File: src/rtl/serial_not16_decoder_pkg.sv
// Shared widths, FSM encoding and bit-order helper for the serial decoder.
// Imported by the interface, the top and the testbench.
package not16_pkg;

  localparam int WORD_W = 16;
  localparam int CNT_W  = 4;

  typedef enum logic {
    IDLE  = 1'b0,
    SHIFT = 1'b1
  } state_t;

  // Frame position -> word bit index for the selected bit order.
  function automatic logic [CNT_W-1:0] bit_pos(
    input logic [CNT_W-1:0] c,
    input logic             lsb
  );
    return lsb ? c : (CNT_W'(WORD_W - 1) - c);
  endfunction

endpackage

File: src/rtl/serial_not16_decoder_if.sv
// Serial-in / word-out bus of the decoder: serial side, word handshake, flags.
// slave = decoder, master = the block feeding bits and consuming words.
interface serial_not16_decoder_if;
  import not16_pkg::*;

  logic              sin;
  logic              sin_valid;
  logic              sin_start;
  logic              inv_en;
  logic              clr_err;
  logic              out_ready;
  logic [WORD_W-1:0] out;
  logic              out_valid;
  logic              busy;
  logic              overrun;
  logic              framing_err;

  modport master (
    output sin, sin_valid, sin_start, inv_en, clr_err, out_ready,
    input  out, out_valid, busy, overrun, framing_err
  );

  modport slave (
    input  sin, sin_valid, sin_start, inv_en, clr_err, out_ready,
    output out, out_valid, busy, overrun, framing_err
  );

endinterface

File: src/rtl/serial_not16_decoder_not16.sv
// 16-bit bitwise inverter used for the optional word complement.
// Ports: a_i word in, y_o complemented word out.
module not_16bit_chip (
  input  logic [15:0] a_i,
  output logic [15:0] y_o
);

  assign y_o = ~a_i;

endmodule

File: src/rtl/serial_not16_decoder.sv
// Assembles 16-bit words from a serial stream, optionally complements them.
// Ports: clk, reset (async, high), bus (slave modport of the decoder bus).
module serial_not16_decoder
  import not16_pkg::*;
#(
  parameter bit LSB_FIRST = 1'b1
) (
  input  logic                   clk,
  input  logic                   reset,
  serial_not16_decoder_if.slave  bus
);

  state_t            state_q, state_d;
  logic [CNT_W-1:0]  cnt_q, cnt_d;
  logic [WORD_W-1:0] sh_q, sh_d;
  logic              inv_q, inv_d;
  logic [WORD_W-1:0] out_q, out_d;
  logic              vld_q, vld_d;
  logic              ovr_q, ovr_d;
  logic              ferr_q, ferr_d;

  logic              done;
  logic              ovr_set;
  logic              ferr_set;
  logic [WORD_W-1:0] word_n;
  logic [WORD_W-1:0] word;

  // sh_d already holds the 16th bit when done is raised.
  not_16bit_chip u_not (
    .a_i (sh_d),
    .y_o (word_n)
  );

  assign word = inv_q ? word_n : sh_d;

  always_comb begin
    state_d  = state_q;
    cnt_d    = cnt_q;
    sh_d     = sh_q;
    inv_d    = inv_q;
    done     = 1'b0;
    ferr_set = 1'b0;
    unique case (state_q)
      IDLE: begin
        if (bus.sin_valid && bus.sin_start) begin
          sh_d = '0;
          sh_d[bit_pos('0, LSB_FIRST)] = bus.sin;
          inv_d   = bus.inv_en;
          cnt_d   = CNT_W'(1);
          state_d = SHIFT;
        end
      end
      SHIFT: begin
        if (bus.sin_valid && bus.sin_start) begin
          sh_d = '0;
          sh_d[bit_pos('0, LSB_FIRST)] = bus.sin;
          inv_d    = bus.inv_en;
          cnt_d    = CNT_W'(1);
          ferr_set = 1'b1;
        end else if (bus.sin_valid) begin
          sh_d[bit_pos(cnt_q, LSB_FIRST)] = bus.sin;
          if (cnt_q == CNT_W'(WORD_W - 1)) begin
            done    = 1'b1;
            cnt_d   = '0;
            state_d = IDLE;
          end else begin
            cnt_d = cnt_q + CNT_W'(1);
          end
        end
      end
      default: state_d = IDLE;
    endcase
  end

  // A held, unconsumed word blocks the new one: drop it and flag it.
  always_comb begin
    out_d   = out_q;
    vld_d   = vld_q;
    ovr_set = 1'b0;
    if (done && (!vld_q || bus.out_ready)) begin
      out_d = word;
      vld_d = 1'b1;
    end else if (done) begin
      ovr_set = 1'b1;
    end else if (vld_q && bus.out_ready) begin
      vld_d = 1'b0;
    end
  end

  // Set beats clear when both happen in one cycle.
  assign ovr_d  = ovr_set  | (ovr_q  & ~bus.clr_err);
  assign ferr_d = ferr_set | (ferr_q & ~bus.clr_err);

  always_ff @(posedge clk or posedge reset) begin
    if (reset) begin
      state_q <= IDLE;
      cnt_q   <= '0;
      sh_q    <= '0;
      inv_q   <= 1'b0;
      out_q   <= '0;
      vld_q   <= 1'b0;
      ovr_q   <= 1'b0;
      ferr_q  <= 1'b0;
    end else begin
      state_q <= state_d;
      cnt_q   <= cnt_d;
      sh_q    <= sh_d;
      inv_q   <= inv_d;
      out_q   <= out_d;
      vld_q   <= vld_d;
      ovr_q   <= ovr_d;
      ferr_q  <= ferr_d;
    end
  end

  assign bus.out         = out_q;
  assign bus.out_valid   = vld_q;
  assign bus.busy        = (state_q == SHIFT);
  assign bus.overrun     = ovr_q;
  assign bus.framing_err = ferr_q;

endmodule
File: src/flat_wrapper.sv
// flat-port wrapper written by rule: the top's interface ports become plain ports
module serial_not16_decoder_flat import not16_pkg::*;
#(
  parameter bit LSB_FIRST = 1'b1
)
  (clk, reset, bus_sin, bus_sin_valid, bus_sin_start, bus_inv_en, bus_clr_err, bus_out_ready, bus_out, bus_out_valid, bus_busy, bus_overrun, bus_framing_err);
  serial_not16_decoder_if bus_i ();
  input  logic clk;
  input  logic reset;
  input wire logic [$bits(bus_i.sin)-1:0] bus_sin;
  input wire logic [$bits(bus_i.sin_valid)-1:0] bus_sin_valid;
  input wire logic [$bits(bus_i.sin_start)-1:0] bus_sin_start;
  input wire logic [$bits(bus_i.inv_en)-1:0] bus_inv_en;
  input wire logic [$bits(bus_i.clr_err)-1:0] bus_clr_err;
  input wire logic [$bits(bus_i.out_ready)-1:0] bus_out_ready;
  output wire logic [$bits(bus_i.out)-1:0] bus_out;
  output wire logic [$bits(bus_i.out_valid)-1:0] bus_out_valid;
  output wire logic [$bits(bus_i.busy)-1:0] bus_busy;
  output wire logic [$bits(bus_i.overrun)-1:0] bus_overrun;
  output wire logic [$bits(bus_i.framing_err)-1:0] bus_framing_err;
  assign bus_i.sin = bus_sin;
  assign bus_i.sin_valid = bus_sin_valid;
  assign bus_i.sin_start = bus_sin_start;
  assign bus_i.inv_en = bus_inv_en;
  assign bus_i.clr_err = bus_clr_err;
  assign bus_i.out_ready = bus_out_ready;
  assign bus_out = bus_i.out;
  assign bus_out_valid = bus_i.out_valid;
  assign bus_busy = bus_i.busy;
  assign bus_overrun = bus_i.overrun;
  assign bus_framing_err = bus_i.framing_err;
  serial_not16_decoder #(.LSB_FIRST(LSB_FIRST)) u_core (.clk(clk), .reset(reset), .bus(bus_i));
endmodule
File: config.mk
export PLATFORM = asap7
export DESIGN_NAME = serial_not16_decoder_flat
export DESIGN_NICKNAME = d
export VERILOG_FILES = /design/src/rtl/serial_not16_decoder_pkg.sv /design/src/rtl/serial_not16_decoder_if.sv /design/src/rtl/serial_not16_decoder_not16.sv /design/src/rtl/serial_not16_decoder.sv /design/src/flat_wrapper.sv
export SDC_FILE = /design/constraint.sdc
export NUM_CORES = 1
export LEC_CHECK = 0
export BUFFER_PORTS_ARGS = -buffer_cell BUFx2_ASAP7_75t_R
export CAP_MARGIN = 20
export CORE_AREA = 1 1 10 11
export CORNER = BC
export CTS_CLUSTER_SIZE = 12
export DETAILED_ROUTE_END_ITERATION = 10
export DIE_AREA = 0 0 11 12
export HOLD_SLACK_MARGIN = 5.0
export PLACE_DENSITY = 0.6
export SLEW_MARGIN = 20
export SYNTH_ARGS = -nofsm -noshare
export SYNTH_HDL_FRONTEND = slang
export SYNTH_SLANG_ARGS = --single-unit
File: constraint.sdc
# times in ps, capacitances in fF
create_clock -name clk -period 260 [get_ports clk]
set_input_delay 65 -clock clk [delete_from_list [all_inputs] [get_ports clk]]
set_output_delay 65 -clock clk [all_outputs]
set_load 5 [all_outputs]
==> results.toml, run 1 <==
[global_routing]
grt_pass1_wl_mm = 1.11
track_usage = 0.0640
overflow = 0
grt_pass1_vias = 2209
grt_max_degree = 42

[cells_and_area]
nNetsFinal = 307
area_growth_pct = 17.6
final_layout_size_suffix_gt1_frac = 0.233
final_cell_mix = "DFFASRHQNx1, TIEHIx1, BUFx2"
fin_cells = 372
diodes = 0

[routing]
antenna_left = 0
via_per_inst = 6.43
drtIter0Drc = 44
drc_errors = 0
vias = 2393
finalWirelength_um = 679
routedWlPerCell_um = 1.83
drtPass1Iterations = 4

[outcome]
status = "finished, final reports clean"

[critical_path]
rr_startpoint = "u_core.cnt_q[0]"
rr_worst_depth = 5
worstPathArrival_ps = 158
path_max_fanout = 10
ff2ff_setup_slack_ps = 38
startpoint_type = "register"
end_kind = "output port"
r2r_end = "u_core.bus.out[3]"
crit_required_ps = 195
worstSetupPathType = "register to output port"

[clock_tree]
numCtsBuffers = 5
tritoncts = "built"
numClockSinks = 41
hold_buffers = 0
insertion_delay_ps = 39
clkTransAtPathRegs_ps = 27
clockRootBuffer = "BUFx2"
h-tree-depth = 2
postCtsSetupBuffers = 0
clk_path_buf_depth = 2
cts.repair.resized = 0

[logic_synthesis]
synth-compound-area-share = 0.208
synth_comb_area_leader = "simple AND/OR/NAND/NOR gates"
netlist_area_um2 = 34.2
synth_xor_area_frac = 0
syn_avg_cell_area_um2 = 0.149
synthAdderAreaFrac = 0
yosys.area_share.simple = 0.258
synth.distinct_cells = 30
syn_inst = 230
synth-seq-cells = 41
ys_warn_count = 1
seq_area_frac_synth = 0.455

[sta]
setup_viol = 0
worst_clock_skew_ps = 2.86
maxSlewHeadroom = 0.666
fmaxAchievable_mhz = 4490
min_period_ps = 223
hold_viol = 0
fin_setup_tns_ps = 0
finalMaxSlewViolations = 0
rsz0062_at_grt = "false"
worst_pin_slew_ps = 107
fin_crit_sh = 0.857

[power_and_ir_drop]
p_per_area_nw_per_um2 = 10900
power_leakage_nw = 18.8
ir_worst_vdd_mv = 2.81

[min_path]
hold_depth = 2
hp-class = "input port to register"
hp-start = "bus_clr_err"
hold_end = "u_core.bus.overrun"

[floorplanning]
io_pins = 28
die_w_um = 11
core_area_um2 = 87.1
die_area_um2 = 132
die_height_um = 12
rows = 36
start_util = 0.392

[placement]
io_buffers = 27
gp_congestion = 0.537
hpwlAfterDp_um = 483
dp.cells = 364

[run]
maxCapViolations = 0
[cells by family (layout without fill, tap and decap cells)]
| family | count (synthesis) | after routing |
|---|---|---|
| AO/OA/AOI/OAI | 52 | 52 |
| buffers and inverters | 45 | 75 |
| flip-flops | 41 | 41 |
| other | 1 | 41 |
| AND/OR/NAND/NOR | 91 | 91 |
[Yosys cell counts (all sizes together)]
cell type	instances	area share
AND2	7	0.018
AND3	8	0.020
AND4	5	0.015
AND5	7	0.024
AO21	15	0.038
AO31	2	0.014
AOI21	1	0.0034
AOI211	9	0.046
AOI221	8	0.048
BUF	15	0.040
DFFASRHQN	41	0.45
INV	30	0.038
NAND2	24	0.061
NAND3	1	0.0047
NOR2	11	0.030
NOR3	4	0.019
OA21	3	0.0090
OA211	6	0.020
OAI21	6	0.020
OAI22	2	0.0085
OR2	5	0.013
OR3	11	0.029
OR4	6	0.018
OR5	2	0.0068
TIEHI	1	0.0013
[state kept, by name, indices dropped and copies added, names as in the netlist]
name / cells
u_core.bus.framing_err: 1
u_core.sh_q: 16
u_core.bus.out_valid: 1
u_core.inv_q: 1
u_core.bus.overrun: 1
u_core.bus.busy: 1
u_core.cnt_q: 4
u_core.bus.out: 16
[per-layer routing]
layer	track usage	share of wire	up-vias	routed length, µm
M4	0.0212	0.065	25	44
M1	-	-	900	-
M5	0.0203	0.029	0	20
M7	0	0	-	0
M2	0.144	0.39	1382	265
M3	0.127	0.51	86	348
M6	0	0	0	0
[where the power goes]
group | switching, W | internal [W] | total [W]
Sequential | 0.00000799 | 0.000191 | 0.000199
Combinational | 0.0000730 | 0.0000364 | 0.000109
Clock | 0.0000783 | 0.0000504 | 0.000129
Total | 0.000159 | 0.000277 | 0.000437
[critical path: stages, from the launching register on]
cell and delay, ps:
DFFASRHQNx1 47, BUFx3 24, INVx1 20, BUFx2 24
[final cells by class]
type / instances / area [µm²]
timing repair buffer: 37 / 2.84
clock inverter: 1 / 0.0729
sequential: 41 / 15.5
multi-input combinational: 143 / 15.9
tap: 72 / 2.10
inverter: 30 / 1.31
tie: 41 / 1.79
clock buffer: 7 / 0.612
fill: 468 / 46.9
[how the worst max path moves through the flow]
| stage | startpoint | endpoint | slack [ps] | depth (start not counted) |
|---|---|---|---|---|
| 6_report | u_core.bus.busy | bus_busy | 37 | 3 |
| 3_3_place_gp | bus_sin_valid | u_core.bus.out[7] | 30 | 7 |
| 2_1_floorplan | bus_sin_valid | u_core.bus.out[4] | 32 | 7 |
| 5_1_grt | u_core.bus.busy | bus_busy | 29 | 3 |
| 4_1_cts | u_core.bus.busy | bus_busy | 35 | 3 |
| 3_5_place_dp | bus_sin_valid | u_core.bus.out[6] | 24 | 7 |
[metrics by stage]
stage | cell area, µm² | util | total power, W | worst slack [ps] | hold WS, ps
final | 40.2 | 0.461 | 0.000437 | 37.3 | 29.4
after global routing | 40.2 | 0.461 | 0.000452 | 29.0 | 26.7
after CTS | 40.2 | 0.461 | 0.000440 | 35.4 | 28.9
after detailed placement | 39.5 | 0.453 | 0.000313 | 24.4 | 39.0
after global placement | 39.5 | 0.453 | 0.000313 | 30.3 | 38.8
after floorplan | 35.9 | - | 0.000295 | 32.0 | 37.0
Note: power is estimated with default switching activity, not from simulation.
==> run 2, diff against run 1 <==
- clock period: 260 -> 265 ps (I/O delays scaled with it)
==> results.toml, run 2 (synthesis gave the netlist of run 1 again) <==
[power_and_ir_drop]
power_leakage_nw = 19.1
ir_worst_vdd_mv = 3.51
total_power_w = 0.000461
p_per_area_nw_per_um2 = 11400

[routing]
wl_m4_um = 49
drtPass1Iterations = 3
finalWirelength_um = 666
drtIter0Drc = 36
via_per_inst = 6.35
drc_errors = 0
dr_wl_m3_um = 354
wl_m2_um = 244
antenna_left = 0
routedWlPerCell_um = 1.79
vias = 2363

[cells_and_area]
fin_cells = 372
nNetsFinal = 307
diodes = 0
final_cell_mix = "DFFASRHQNx1, TIEHIx1, BUFx2"
design_area_um2 = 40.4
area_growth_pct = 18.2
final_layout_size_suffix_gt1_frac = 0.233

[sta]
min_period_ps = 224
fmaxAchievable_mhz = 4460
worst_clock_skew_ps = 3.34
maxSlewHeadroom = 0.680
fin_setup_tns_ps = 0
hold_viol = 0
setup_viol = 0
worst_pin_slew_ps = 102
rsz0062_at_grt = "false"
fin_crit_sh = 0.846
finalMaxSlewViolations = 0

[placement]
gp_congestion = 0.539
dp.cells = 364
placed_cell_area_um2 = 39.5
hpwlAfterDp_um = 486
io_buffers = 27

[floorplanning]
die_height_um = 12
io_pins = 28
die_area_um2 = 132
start_util = 0.392
die_w_um = 11
rows = 36
core_area_um2 = 87.1

[clock_tree]
h-tree-depth = 2
tritoncts = "built"
hold_buffers = 0
postCtsSetupBuffers = 0
cts.repair.resized = 0
clockRootBuffer = "BUFx2"
insertion_delay_ps = 40
clkTransAtPathRegs_ps = 27
clk_path_buf_depth = 2
numClockSinks = 41
numCtsBuffers = 5

[critical_path]
path_max_fanout = 10
rr_worst_depth = 5
rr_startpoint = "u_core.cnt_q[0]"
r2r_end = "u_core.bus.out[4]"
startpoint_type = "register"
ff2ff_setup_slack_ps = 52
crit_required_ps = 199
worstSetupPathType = "register to output port"
worstPathArrival_ps = 158
end_kind = "output port"

[global_routing]
grt_pass1_vias = 2290
grt_max_degree = 42
grt_pass1_wl_mm = 1.09
track_usage = 0.0629
overflow = 0

[min_path]
hp-class = "input port to register"
hp-start = "bus_clr_err"
hold_end = "u_core.bus.overrun"
hold_depth = 2

[run]
maxCapViolations = 0

[outcome]
status = "finished, final reports clean"
==> run 2: cell count changes in the layout (fill, tap and decap cells not counted) <==
cell | previous run | this run
INVx3 | 1 | 0
BUFx12 | 0 | 2
BUFx8 | 1 | 0
==> run 2: final cells by class <==
cell class                      count  area [µm²]
Timing Repair Buffer               37        2.84
Tap cell                           72        2.10
Sequential cell                    41        15.5
Inverter                           30        1.31
Fill cell                         450        46.7
Multi-Input combinational cell    143        15.9
Tie cell                           41        1.79
Clock buffer                        8       0.904
==> run 2: power by group <==
| group | internal, W | leakage (nW) | switching (W) |
|---|---|---|---|
| registers | 0.000187 | 4.68 | 0.00000773 |
| logic | 0.0000357 | 13.7 | 0.0000719 |
| clock network | 0.0000814 | 0.718 | 0.0000770 |
| total | 0.000304 | 19.1 | 0.000157 |
==> run 2: routing by layer <==
| metal | part of all wire | track usage |
|---|---|---|
| M2 | 0.37 | 0.135 |
| M6 | 0 | 0 |
| M3 | 0.53 | 0.134 |
| M5 | 0.027 | 0.0179 |
| M7 | 0 | 0 |
| M4 | 0.074 | 0.0190 |
==> run 2: worst max-delay path by stage <==
stage | startpoint | endpoint | slack (ps)
floorplan | bus_sin_valid | u_core.bus.out[4] | 36
global placement | bus_sin_valid | u_core.bus.out[13] | 41
detailed placement | bus_sin_valid | u_core.bus.out[13] | 39
CTS | u_core.bus.busy | bus_busy | 41
global route | u_core.bus.busy | bus_busy | 34
finish | u_core.bus.busy | bus_busy | 41
==> run 2: critical path, stage by stage, from the launching register on <==
cell and delay (ps):
DFFASRHQNx1 47, BUFx3 24, INVx1 21, BUFx2 25
==> run 2: through the flow <==
stage	utilization	hold WS [ps]	setup WS (ps)
finish	0.464	29.8	40.9
global route	0.464	27.6	34.2
CTS	0.464	29.1	40.6
detailed placement	0.453	38.7	38.9
global placement	0.453	38.6	40.6
floorplan	-	37.0	35.8
==> run 3, diff against run 2 <==
- PLACE_DENSITY: 0.6 -> 0.62
- clock period: 265 -> 190 ps (I/O delays scaled with it)
==> results.toml, run 3 (synthesis gave the netlist of run 1 again) <==
[sta]
fin_setup_tns_ps = -22.2
timing.hold.ws_ps = 11.5
fmaxAchievable_mhz = 5130
setup_viol = 11
layout_setup_ws_ps = -4.86
worst_pin_slew_ps = 78.4
min_period_ps = 195
finalMaxSlewViolations = 0
fin_crit_sh = 1.03
maxSlewHeadroom = 0.755
hold_viol = 0
worst_clock_skew_ps = 3.88
rsz0062_at_grt = "true"

[floorplanning]
die_height_um = 12
start_util = 0.392
die_area_um2 = 132
core_area_um2 = 87.1
die_w_um = 11
io_pins = 28
rows = 36

[global_routing]
grt_max_degree = 19
grt_pass1_wl_mm = 1.15
track_usage = 0.0673
overflow = 0
grt_pass1_vias = 2299

[power_and_ir_drop]
power.share.switching = 0.354
power_leakage_nw = 25.8
ir_worst_vdd_mv = 4.84
pwr-share-comb = 0.293
p_int_w = 0.000407
p_seq_frac = 0.432
power_switching_w = 0.000223
p_per_area_nw_per_um2 = 13900
p_clk_frac = 0.276

[clock_tree]
h-tree-depth = 2
clk_path_buf_depth = 2
clockRootBuffer = "BUFx2"
clkTransAtPathRegs_ps = 28
insertion_delay_ps = 39
hold_buffers = 0
numCtsBuffers = 5
numClockSinks = 41
tritoncts = "built"

[placement]
hpwlAfterDp_um = 537
placed_cell_area_um2 = 42.4
gp_congestion = 0.559
io_buffers = 27

[routing]
via_per_inst = 6.12
vias = 2514
routedWlPerCell_um = 1.77
drc_errors = 0
finalWirelength_um = 729
antenna_left = 0
drtPass1Iterations = 3
drtIter0Drc = 39

[cells_and_area]
fill_cells = 445
diodes = 0
design_area_um2 = 45.4
final_cell_mix = "DFFASRHQNx1, TIEHIx1, BUFx3"
area_growth_pct = 32.7
nNetsFinal = 348
final_layout_size_suffix_gt1_frac = 0.354

[critical_path]
end_kind = "register"
startpoint_type = "register"
worstSetupPathType = "register to register"
worstPathArrival_ps = 231
crit_required_ps = 226
path_max_fanout = 6

[outcome]
violations = "setup timing"
status = "finished, violations left"

[min_path]
hp-class = "input port to register"

[run]
maxCapViolations = 0
-- run 3: changes by cell type in the layout (fill, tap and decap cells not counted), sizes merged --
cell / delta
BUF: +39
-- run 3: worst paths after layout --
kind / to / cells past startpoint / from / slack (ps)
worst min register to register: u_core.bus.framing_err / 1 / u_core.bus.framing_err / 40
worst max register to register: u_core.bus.out[4] / 6 / u_core.bus.busy / -5
worst min-delay path: u_core.bus.overrun / 2 / bus_clr_err / 12
worst max-delay path: u_core.bus.out[4] / 6 / u_core.bus.busy / -5
max in group asynchronous: u_core.sh_q[4] / 3 / reset / 113
min in group asynchronous: u_core.bus.out[6] / 2 / reset / 19
-- run 3: through the flow --
stage / total power [W] / setup WS (ps) / instances / utilization
detailed placement: 0.000449 / -9.63 / 393 / 0.487
global placement: 0.000449 / -8.28 / 393 / 0.487
global route: 0.000648 / -9.63 / 411 / 0.521
floorplan: 0.000404 / -10.1 / 270 / -
CTS: 0.000623 / -2.95 / 401 / 0.506
finish: 0.000630 / -4.86 / 411 / 0.521
-- run 3: area by class of cell --
type                    count  area (µm²)  share of cell area
repair buffers             78        7.55               0.166
clock buffers               6       0.598              0.0132
tie cells                  41        1.79              0.0395
multi-input cells         143        16.4               0.362
inverters                  30        1.36              0.0299
well taps                  72        2.10              0.0463
flip-flops and latches     41        15.5               0.343
-- run 3: power by group through the flow --
stage	Combinational [W]	Clock (W)	Sequential (W)
2_1_floorplan	0.000124	0	0.000280
3_3_place_gp	0.000169	0	0.000279
3_5_place_dp	0.000170	0	0.000279
4_1_cts	0.000176	0.000176	0.000272
5_1_grt	0.000192	0.000184	0.000273
6_report	0.000184	0.000174	0.000272
-- run 3: critical path, stage by stage, from the launching register on --
cell and delay [ps]:
DFFASRHQNx1 50, OR3x2 28, OR5x2 47, NOR2x2 15, BUFx6f 17, NAND2x2 6, OA211x2 25
-- run 3: what timing repair did --
action	4_1_cts	5_1_grt
cloned	1	0
setup endpoints to repair	15	17
gates resized for setup	24	6
pin swaps	7	11
setup buffers	1	10
-- run 3: metal layers --
metal	vias to the layer above	global-route usage	routed length, µm
M6	0	0	0
M2	1385	0.146	271
M1	979	-	-
M4	22	0.0154	47
M7	-	0	0
M5	0	0.0197	20
M3	128	0.145	390
